<file path="config.mk">
export PLATFORM = asap7
export DESIGN_NAME = main_control_fsm
export DESIGN_NICKNAME = d
export VERILOG_FILES = /design/src/rtl/main_control_fsm.sv
export SDC_FILE = /design/constraint.sdc
export NUM_CORES = 1
export LEC_CHECK = 0
export BUFFER_PORTS_ARGS = -buffer_cell BUFx2_ASAP7_75t_R
export CORE_UTILIZATION = 30
export CORNER = BC
export CTS_BUF_LIST = BUFx2_ASAP7_75t_R
export CTS_CLUSTER_DIAMETER = 50
export CTS_CLUSTER_SIZE = 30
export DETAILED_ROUTE_END_ITERATION = 8
export PLACE_DENSITY = 0.57
export SYNTH_ARGS = -nofsm -noshare
export SYNTH_HDL_FRONTEND = slang
export SYNTH_SLANG_ARGS = --single-unit
</file>
<file path="constraint.sdc">
# times in ps, capacitances in fF
create_clock -name clk -period 155 [get_ports clk]
set_input_delay 23.25 -clock clk [delete_from_list [all_inputs] [get_ports clk]]
set_output_delay 23.25 -clock clk [all_outputs]
set_load 0.5 [all_outputs]
</file>
<file path="src/rtl/main_control_fsm.sv">
// ---------------------------------------------------------------------------
// main_control_fsm
// Multi-cycle main control unit. Decodes the instruction opcode held in the
// instruction register and steps the datapath through one state per clock.
// Outputs are a Moore decode of the state register. The exceptions are the
// fetch strobes irWrite/pcWrite, which follow memReady.
//
// Ports
//   clk         in   rising-edge clock
//   rst_n       in   asynchronous active-low reset
//   opcode      in   [5:0] instruction[31:26] from the instruction register
//   memReady    in   memory completes the current access this cycle
//   pcWrite     out  unconditional PC load
//   pcWriteCond out  PC load if ALU zero
//   iorD        out  memory address select (0 = PC, 1 = ALUOut)
//   memRead     out  memory read request
//   memWrite    out  memory write request
//   irWrite     out  instruction register load
//   memToReg    out  register write data (0 = ALUOut, 1 = MDR)
//   regDst      out  destination register (0 = rt, 1 = rd)
//   regWrite    out  register file write
//   aluSrcA     out  ALU A select (0 = PC, 1 = rs)
//   aluSrcB     out  [1:0] ALU B select (rt / 4 / imm / imm<<2)
//   aluOp       out  [1:0] to ALU_Control (00 add, 01 sub, 10 R-type)
//   pcSource    out  [1:0] PC source (ALU / ALUOut / jump target)
//   illegalOp   out  sticky flag: unsupported opcode seen in DECODE
//   state       out  [3:0] current state, for debug
// ---------------------------------------------------------------------------
module main_control_fsm #(
    parameter bit ADDI_EN = 1'b1
) (
    input  logic       clk,
    input  logic       rst_n,
    input  logic [5:0] opcode,
    input  logic       memReady,
    output logic       pcWrite,
    output logic       pcWriteCond,
    output logic       iorD,
    output logic       memRead,
    output logic       memWrite,
    output logic       irWrite,
    output logic       memToReg,
    output logic       regDst,
    output logic       regWrite,
    output logic       aluSrcA,
    output logic [1:0] aluSrcB,
    output logic [1:0] aluOp,
    output logic [1:0] pcSource,
    output logic       illegalOp,
    output logic [3:0] state
);

    typedef enum logic [3:0] {
        S_IDLE   = 4'd0,
        S_FETCH  = 4'd1,
        S_DECODE = 4'd2,
        S_MEMADR = 4'd3,
        S_MEMRD  = 4'd4,
        S_MEMWB  = 4'd5,
        S_MEMWR  = 4'd6,
        S_RTYPE  = 4'd7,
        S_ALUWB  = 4'd8,
        S_BEQ    = 4'd9,
        S_JUMP   = 4'd10,
        S_ADDIEX = 4'd11,
        S_ADDIWB = 4'd12
    } state_t;

    localparam logic [5:0] OP_RTYPE = 6'b000000;
    localparam logic [5:0] OP_J     = 6'b000010;
    localparam logic [5:0] OP_BEQ   = 6'b000100;
    localparam logic [5:0] OP_ADDI  = 6'b001000;
    localparam logic [5:0] OP_LW    = 6'b100011;
    localparam logic [5:0] OP_SW    = 6'b101011;

    state_t     r_state;
    state_t     w_next_state;
    logic       r_illegal;
    logic       w_illegal_set;

    logic       w_pc_write;
    logic       w_pc_write_cond;
    logic       w_iord;
    logic       w_mem_read;
    logic       w_mem_write;
    logic       w_ir_write;
    logic       w_mem_to_reg;
    logic       w_reg_dst;
    logic       w_reg_write;
    logic       w_alu_src_a;
    logic [1:0] w_alu_src_b;
    logic [1:0] w_alu_op;
    logic [1:0] w_pc_source;

    // Next-state selection and illegal-opcode detection
    always_comb begin
        w_next_state  = S_FETCH;
        w_illegal_set = 1'b0;
        case (r_state)
            S_IDLE:   w_next_state = S_FETCH;
            S_FETCH: begin
                if (memReady) begin
                    w_next_state = S_DECODE;
                end else begin
                    w_next_state = S_FETCH;
                end
            end
            S_DECODE: begin
                case (opcode)
                    OP_LW, OP_SW: w_next_state = S_MEMADR;
                    OP_RTYPE:     w_next_state = S_RTYPE;
                    OP_BEQ:       w_next_state = S_BEQ;
                    OP_J:         w_next_state = S_JUMP;
                    OP_ADDI: begin
                        if (ADDI_EN) begin
                            w_next_state = S_ADDIEX;
                        end else begin
                            w_next_state  = S_FETCH;
                            w_illegal_set = 1'b1;
                        end
                    end
                    default: begin
                        w_next_state  = S_FETCH;
                        w_illegal_set = 1'b1;
                    end
                endcase
            end
            S_MEMADR: begin
                if (opcode == OP_LW) begin
                    w_next_state = S_MEMRD;
                end else begin
                    w_next_state = S_MEMWR;
                end
            end
            S_MEMRD: begin
                if (memReady) begin
                    w_next_state = S_MEMWB;
                end else begin
                    w_next_state = S_MEMRD;
                end
            end
            S_MEMWR: begin
                if (memReady) begin
                    w_next_state = S_FETCH;
                end else begin
                    w_next_state = S_MEMWR;
                end
            end
            S_RTYPE:  w_next_state = S_ALUWB;
            S_ADDIEX: w_next_state = S_ADDIWB;
            // MEMWB, ALUWB, BEQ, JUMP, ADDIWB and the unused codes 13-15
            // all return to FETCH.
            default:  w_next_state = S_FETCH;
        endcase
    end

    // State register and sticky illegal-opcode flag
    always_ff @(posedge clk or negedge rst_n) begin
        if (!rst_n) begin
            r_state   <= S_IDLE;
            r_illegal <= 1'b0;
        end else begin
            r_state <= w_next_state;
            if (w_illegal_set) begin
                r_illegal <= 1'b1;
            end
        end
    end

    // Control decode from the current state; only the fetch strobes see memReady
    always_comb begin
        w_pc_write      = 1'b0;
        w_pc_write_cond = 1'b0;
        w_iord          = 1'b0;
        w_mem_read      = 1'b0;
        w_mem_write     = 1'b0;
        w_ir_write      = 1'b0;
        w_mem_to_reg    = 1'b0;
        w_reg_dst       = 1'b0;
        w_reg_write     = 1'b0;
        w_alu_src_a     = 1'b0;
        w_alu_src_b     = 2'b00;
        w_alu_op        = 2'b00;
        w_pc_source     = 2'b00;
        case (r_state)
            S_FETCH: begin
                w_mem_read  = 1'b1;
                w_alu_src_b = 2'b01;
                w_ir_write  = memReady;
                w_pc_write  = memReady;
            end
            // Branch target is precomputed here while the opcode is decoded
            S_DECODE: w_alu_src_b = 2'b11;
            S_MEMADR, S_ADDIEX: begin
                w_alu_src_a = 1'b1;
                w_alu_src_b = 2'b10;
            end
            S_MEMRD: begin
                w_mem_read = 1'b1;
                w_iord     = 1'b1;
            end
            S_MEMWB: begin
                w_reg_write  = 1'b1;
                w_mem_to_reg = 1'b1;
            end
            // memWrite is held for every wait cycle until memory accepts
            S_MEMWR: begin
                w_mem_write = 1'b1;
                w_iord      = 1'b1;
            end
            S_RTYPE: begin
                w_alu_src_a = 1'b1;
                w_alu_op    = 2'b10;
            end
            S_ALUWB: begin
                w_reg_write = 1'b1;
                w_reg_dst   = 1'b1;
            end
            S_BEQ: begin
                w_alu_src_a     = 1'b1;
                w_alu_op        = 2'b01;
                w_pc_write_cond = 1'b1;
                w_pc_source     = 2'b01;
            end
            S_JUMP: begin
                w_pc_write  = 1'b1;
                w_pc_source = 2'b10;
            end
            S_ADDIWB: w_reg_write = 1'b1;
            default: begin
                w_pc_write = 1'b0;
            end
        endcase
    end

    // Write strobes are additionally gated by rst_n so none can glitch
    // high while reset is being asserted.
    assign pcWrite     = w_pc_write      & rst_n;
    assign pcWriteCond = w_pc_write_cond & rst_n;
    assign memWrite    = w_mem_write     & rst_n;
    assign irWrite     = w_ir_write      & rst_n;
    assign regWrite    = w_reg_write     & rst_n;
    assign iorD        = w_iord;
    assign memRead     = w_mem_read;
    assign memToReg    = w_mem_to_reg;
    assign regDst      = w_reg_dst;
    assign aluSrcA     = w_alu_src_a;
    assign aluSrcB     = w_alu_src_b;
    assign aluOp       = w_alu_op;
    assign pcSource    = w_pc_source;
    assign illegalOp   = r_illegal;
    assign state       = r_state;

endmodule

</file>
* Word level (Yosys, flattened, before mapping)
Index checks and enable logic that the tools add are counted.
** Word-level totals
- Bits in registers :: 5
- Output and inout port bits :: 21
- Input port bits :: 9
** Operators by class
- Reduce and logical (&&, ||, !) cells :: 8
- Bitwise logic cells :: 5
- Mux-type cells :: 21
- Equality and inequality tests :: 17
** Operators with widths (number)
- $pmux W4 S7 :: 1
- $eq A4 B4 Y1 const B :: 5
- $pmux W4 S5 :: 1
- $eq A4 B3 Y1 const B :: 4
- $eq A6 B6 Y1 const B :: 2
- $mux W1 :: 12
- $eq A4 B2 Y1 const B :: 2
- $pmux W2 S2 :: 2
- $reduce_or A2 Y1 :: 4
- $eq A6 B2 Y1 const B :: 1
- $eq A6 B3 Y1 const B :: 1
- $eq A6 B4 Y1 const B :: 1
- $logic_not A6 Y1 :: 1
- $pmux W2 S3 :: 1
- $reduce_or A6 Y1 :: 1
- $and A1 B1 Y1 :: 5
- $eq A4 B1 Y1 const B :: 1
- $mux W2 :: 2
- $reduce_or A4 Y1 :: 1
- $mux W3 :: 1
- $reduce_or A3 Y1 :: 1
- $pmux W1 S2 :: 1

* Logic depth before layout (Yosys ltp)
- Depth in word-level cells :: 4
- Mapped depth :: 5
- Mapped depth without buffers :: 4

* Least setup slack after synthesis
Ideal clock, no wire load.
- Path kind :: register -> output
- Start point :: reg r_state[0], in the netlist state[0]
- End point :: out pcWrite
- Arrival time :: 126.5 ps
- Setup slack :: 5.3 ps
- Required time :: 131.8 ps
- Stages on the path, launching flop included :: 6
- Buffers on the path :: 1
- Path through :: DFFASRHQNx1 > BUFx12f > INVx11 > AND2x4 > AND4x2 > OA21x2
** On the way
- Word-level cells in the longest chain between the ends :: 3
- Elaborated cells on any way between the ends :: 4
- Those cells by class :: 2 x eq/ne; 1 x mux; 1 x bitwise
** Ends and longest elaborated chain
- from (decl) :: line 76 : state_t r_state;
- from (signal assigned) :: line 163 : r_state <= w_next_state;
- $eq A4 B4 Y1 or $eq A4 B1 Y1 (tied branches) :: line 185 : case (r_state)
- $pmux W1 S2 (*) :: line 185
- $and A1 B1 Y1 (*) :: line 238 : assign pcWrite = w_pc_write & rst_n;
- to (decl) :: line 36 : output logic pcWrite,
Mark *: on every way between the ends. The rest lies on a longest branch, timed or not.

* Final worst setup path
Ends and elaborated chain as after synthesis.

==> flow_summary.toml <==
[layout]
area_delta_synth_final_pct = 56.5
multi_input_area_sq_um = 6.20
seqCellArea_sq_um = 1.90
utilization_pct = 49.5
diodes = 0
drive_gt1_share_pct = 67.2
fillCellCount = 179
layout.nets = 141

[pwr]
irDropWorstVdd_mv = 19.6
power.density_mw_per_mm2 = 44200
cellLeakagePower_nw = 10.9

[global_route]
grt-ovfl-total = 0
grt_pass1_vias = 902
grt_max_degree = 11
grt_pass1_wl_um = 386
grtUsageTotal_pct = 5.01

[worst_setup_path]
r2r-start = "state[0]"
cpPeakStageDelay_ps = 41
path_buf_inv = 3
cp_top_family = "flip-flops"
r2r_end = "state[1]"
cp_cell_sequence = "BUFx6f > INVx11 > AND2x4 > AND4x2 > OA21x2 > BUFx3"
cp.arrival_ps = 160
ff2ff_path_depth = 7
worstPathMaxFanout = 6
crit_path_end_kind = "output port"
startpoint_type = "register"
ff2ff_setup_slack_ps = -5
crit_path_top_delay_cell = "DFFASRHQNx1"
crit_required_ps = 132
worstSetupPathType = "reg -> out"

[sta]
drv_slew = 0
timing.final.ws_setup_ps = -28.5
period_needed_ps = 184
timing.fmax_mhz = 5450
worstMarginPinSlew_ps = 35.7
min_period_over_period_pct = 118
hold_viol_final = 0
setup_viol = 19
maxSlewHeadroom_pct = 88.9
skew_ps = 1.18
rsz0062_at_grt = "yes"

[route]
wl_um = 232
wl_m4_um = 16
drtAntennaViolNets = 0
remaining_drc_errors = 0
wl_per_cell_um = 1.36
wl_m2_um = 85
drtIter0Drc = 5
vias = 905
viasPerCell = 5.29
top_layer_used = "M5"
first_pass_iters = 2
dr_wl_m3_um = 118

[logic_synthesis]
synthesis.area_per_instance_sq_um = 0.117
yosysTopAreaCell = "DFFASRHQNx1"
synth_cell_types = 30
syn_area_sq_um = 9.49
ys_seq_area_share_pct = 20.0
ys.flop_type = "DFFASRHQNx1"
synth_top_area_share_pct = 20.0
synth_commonest_cells = "11 x AND3x1, 7 x AND2x2, 6 x AO21x1"
async_flop_share_pct = 100
synth-seq-cells = 5
yosys_warnings = 1
yosysMostFrequentCell = "AND3x1"
synth_area_leaders = "DFFASRHQNx1 20%, AND3x1 10%, AND2x2 6.5%"
synthCells = 81

[floorplan]
rows = 20
die_h_um = 7.62
pin_count = 30
die-width_um = 7.62
core-area_sq_um = 30.0
initial_utilization_pct = 31.6
die_area_sq_um = 58.1

[clock_network]
clk_latency_ps = 26
clk_path_buf_depth = 2
cts.clk_slew.worst_paths_ps = 9
cts_buffers = 3
h-tree-depth = 1
clock_sinks = 5
cts_tree = "done"
clock_tree.root_cell = "BUFx2"

[placed_design]
dpl.hpwl_um = 190
portBuffers = 29
dp_slack_ps = -2.24
place_congestion = 0.494

[status]
violations = "negative setup slack"
outcome = "complete, but fails checks"

[min_path]
hp-class = "in -> async"

[job]
maxCapViolations = 0
-- metrics by stage --
step | setup TNS, ps | hold WS [ps] | instances | power (W) | area (sq um)
after floorplan | 0 | 6.35 | 85 | 0.000391 | 9.67
after global placement | -1.94 | 28.5 | 158 | 0.000524 | 13.3
after detailed placement | -3.77 | 28.4 | 158 | 0.000523 | 13.3
after CTS | -391 | 7.18 | 171 | 0.000667 | 14.9
after global routing | -428 | 7.78 | 171 | 0.000680 | 14.9
final | -343 | 7.20 | 171 | 0.000656 | 14.9
-- registers in the layout, summed over array words and instances (netlist names) --
name       cells
illegalOp      1
state          4
-- worst max-delay path by stage --
stage | cells past startpoint | to | startpoint
floorplan | 5 | pcWrite | state[0]
global placement | 6 | pcWrite | state[0]
detailed placement | 6 | pcWrite | state[0]
CTS | 6 | pcWrite | state[0]
global route | 6 | pcWrite | state[0]
finish | 6 | pcWrite | state[0]
-- worst register-to-register path, stage by stage (launching register included) --
cell	delay (ps)
DFFASRHQNx1	41
BUFx6f	20
INVx11	7
BUFx3	13
BUFx12f	13
AND4x2	26
OA21x2	15
OR3x2	11
-- timing repair --
action,4_1_cts,5_1_grt
hold endpoints to repair,5,0
pin swaps,7,7
gates resized for setup,16,5
setup buffers,7,2
setup endpoints to repair,16,20
hold buffers,1,0
gates cloned,1,0
-- cell usage in the layout (no fill, tap or decap), types with 2 or more instances in the layout --
cell / synthesis / final
BUFx3: 3 / 18
BUFx2: 2 / 28
AND4x2: 4 / 4
OR3x2: 3 / 3
XOR2x2: 2 / 2
AO21x1: 6 / 6
INVx2: 3 / 3
OA211x2: 3 / 3
NAND2x1: 2 / 2
OR3x4: 2 / 2
AND2x4: 1 / 2
TIEHIx1: 1 / 5
NOR2x1: 5 / 5
OA21x2: 5 / 5
DFFASRHQNx1: 5 / 5
INVx1: 4 / 4
AND3x1: 11 / 10
AND2x2: 7 / 6
BUFx6f: 1 / 6
-- metal layers --
metal,global-route usage (%),vias to the layer above
M7,0,-
M6,0,0
M5,2.38,0
M4,1.55,17
M3,10.3,51
M2,10.2,462
M1,-,375
-- layout make-up --
| cell class | count | share of cell area (%) |
|---|---|---|
| tie cells | 5 | 1.47 |
| multi-input cells | 59 | 41.7 |
| well taps | 40 | 7.85 |
| clock buffers | 4 | 1.96 |
| flip-flops and latches | 5 | 12.8 |
| repair buffers | 49 | 30.0 |
| inverters | 9 | 4.22 |
-- cell families after synthesis --
family	count (synthesis)	share of synthesized area, %
other	1	0.461
buffers and inverters	16	15.1
AND/OR/NAND/NOR	40	42.4
AO/OA/AOI/OAI	17	18.7
flip-flops	5	20.0
XOR/XNOR	2	3.38
-- where the power goes --
| part | switching [W] | total, W | internal, W | leakage (nW) |
|---|---|---|---|---|
| clock | 0.0000203 | 0.0000541 | 0.0000338 | 0.174 |
| combinational | 0.000198 | 0.000520 | 0.000322 | 10.1 |
| sequential | 0.0000140 | 0.0000821 | 0.0000681 | 0.574 |
Note: power is estimated with default switching activity, not from simulation.
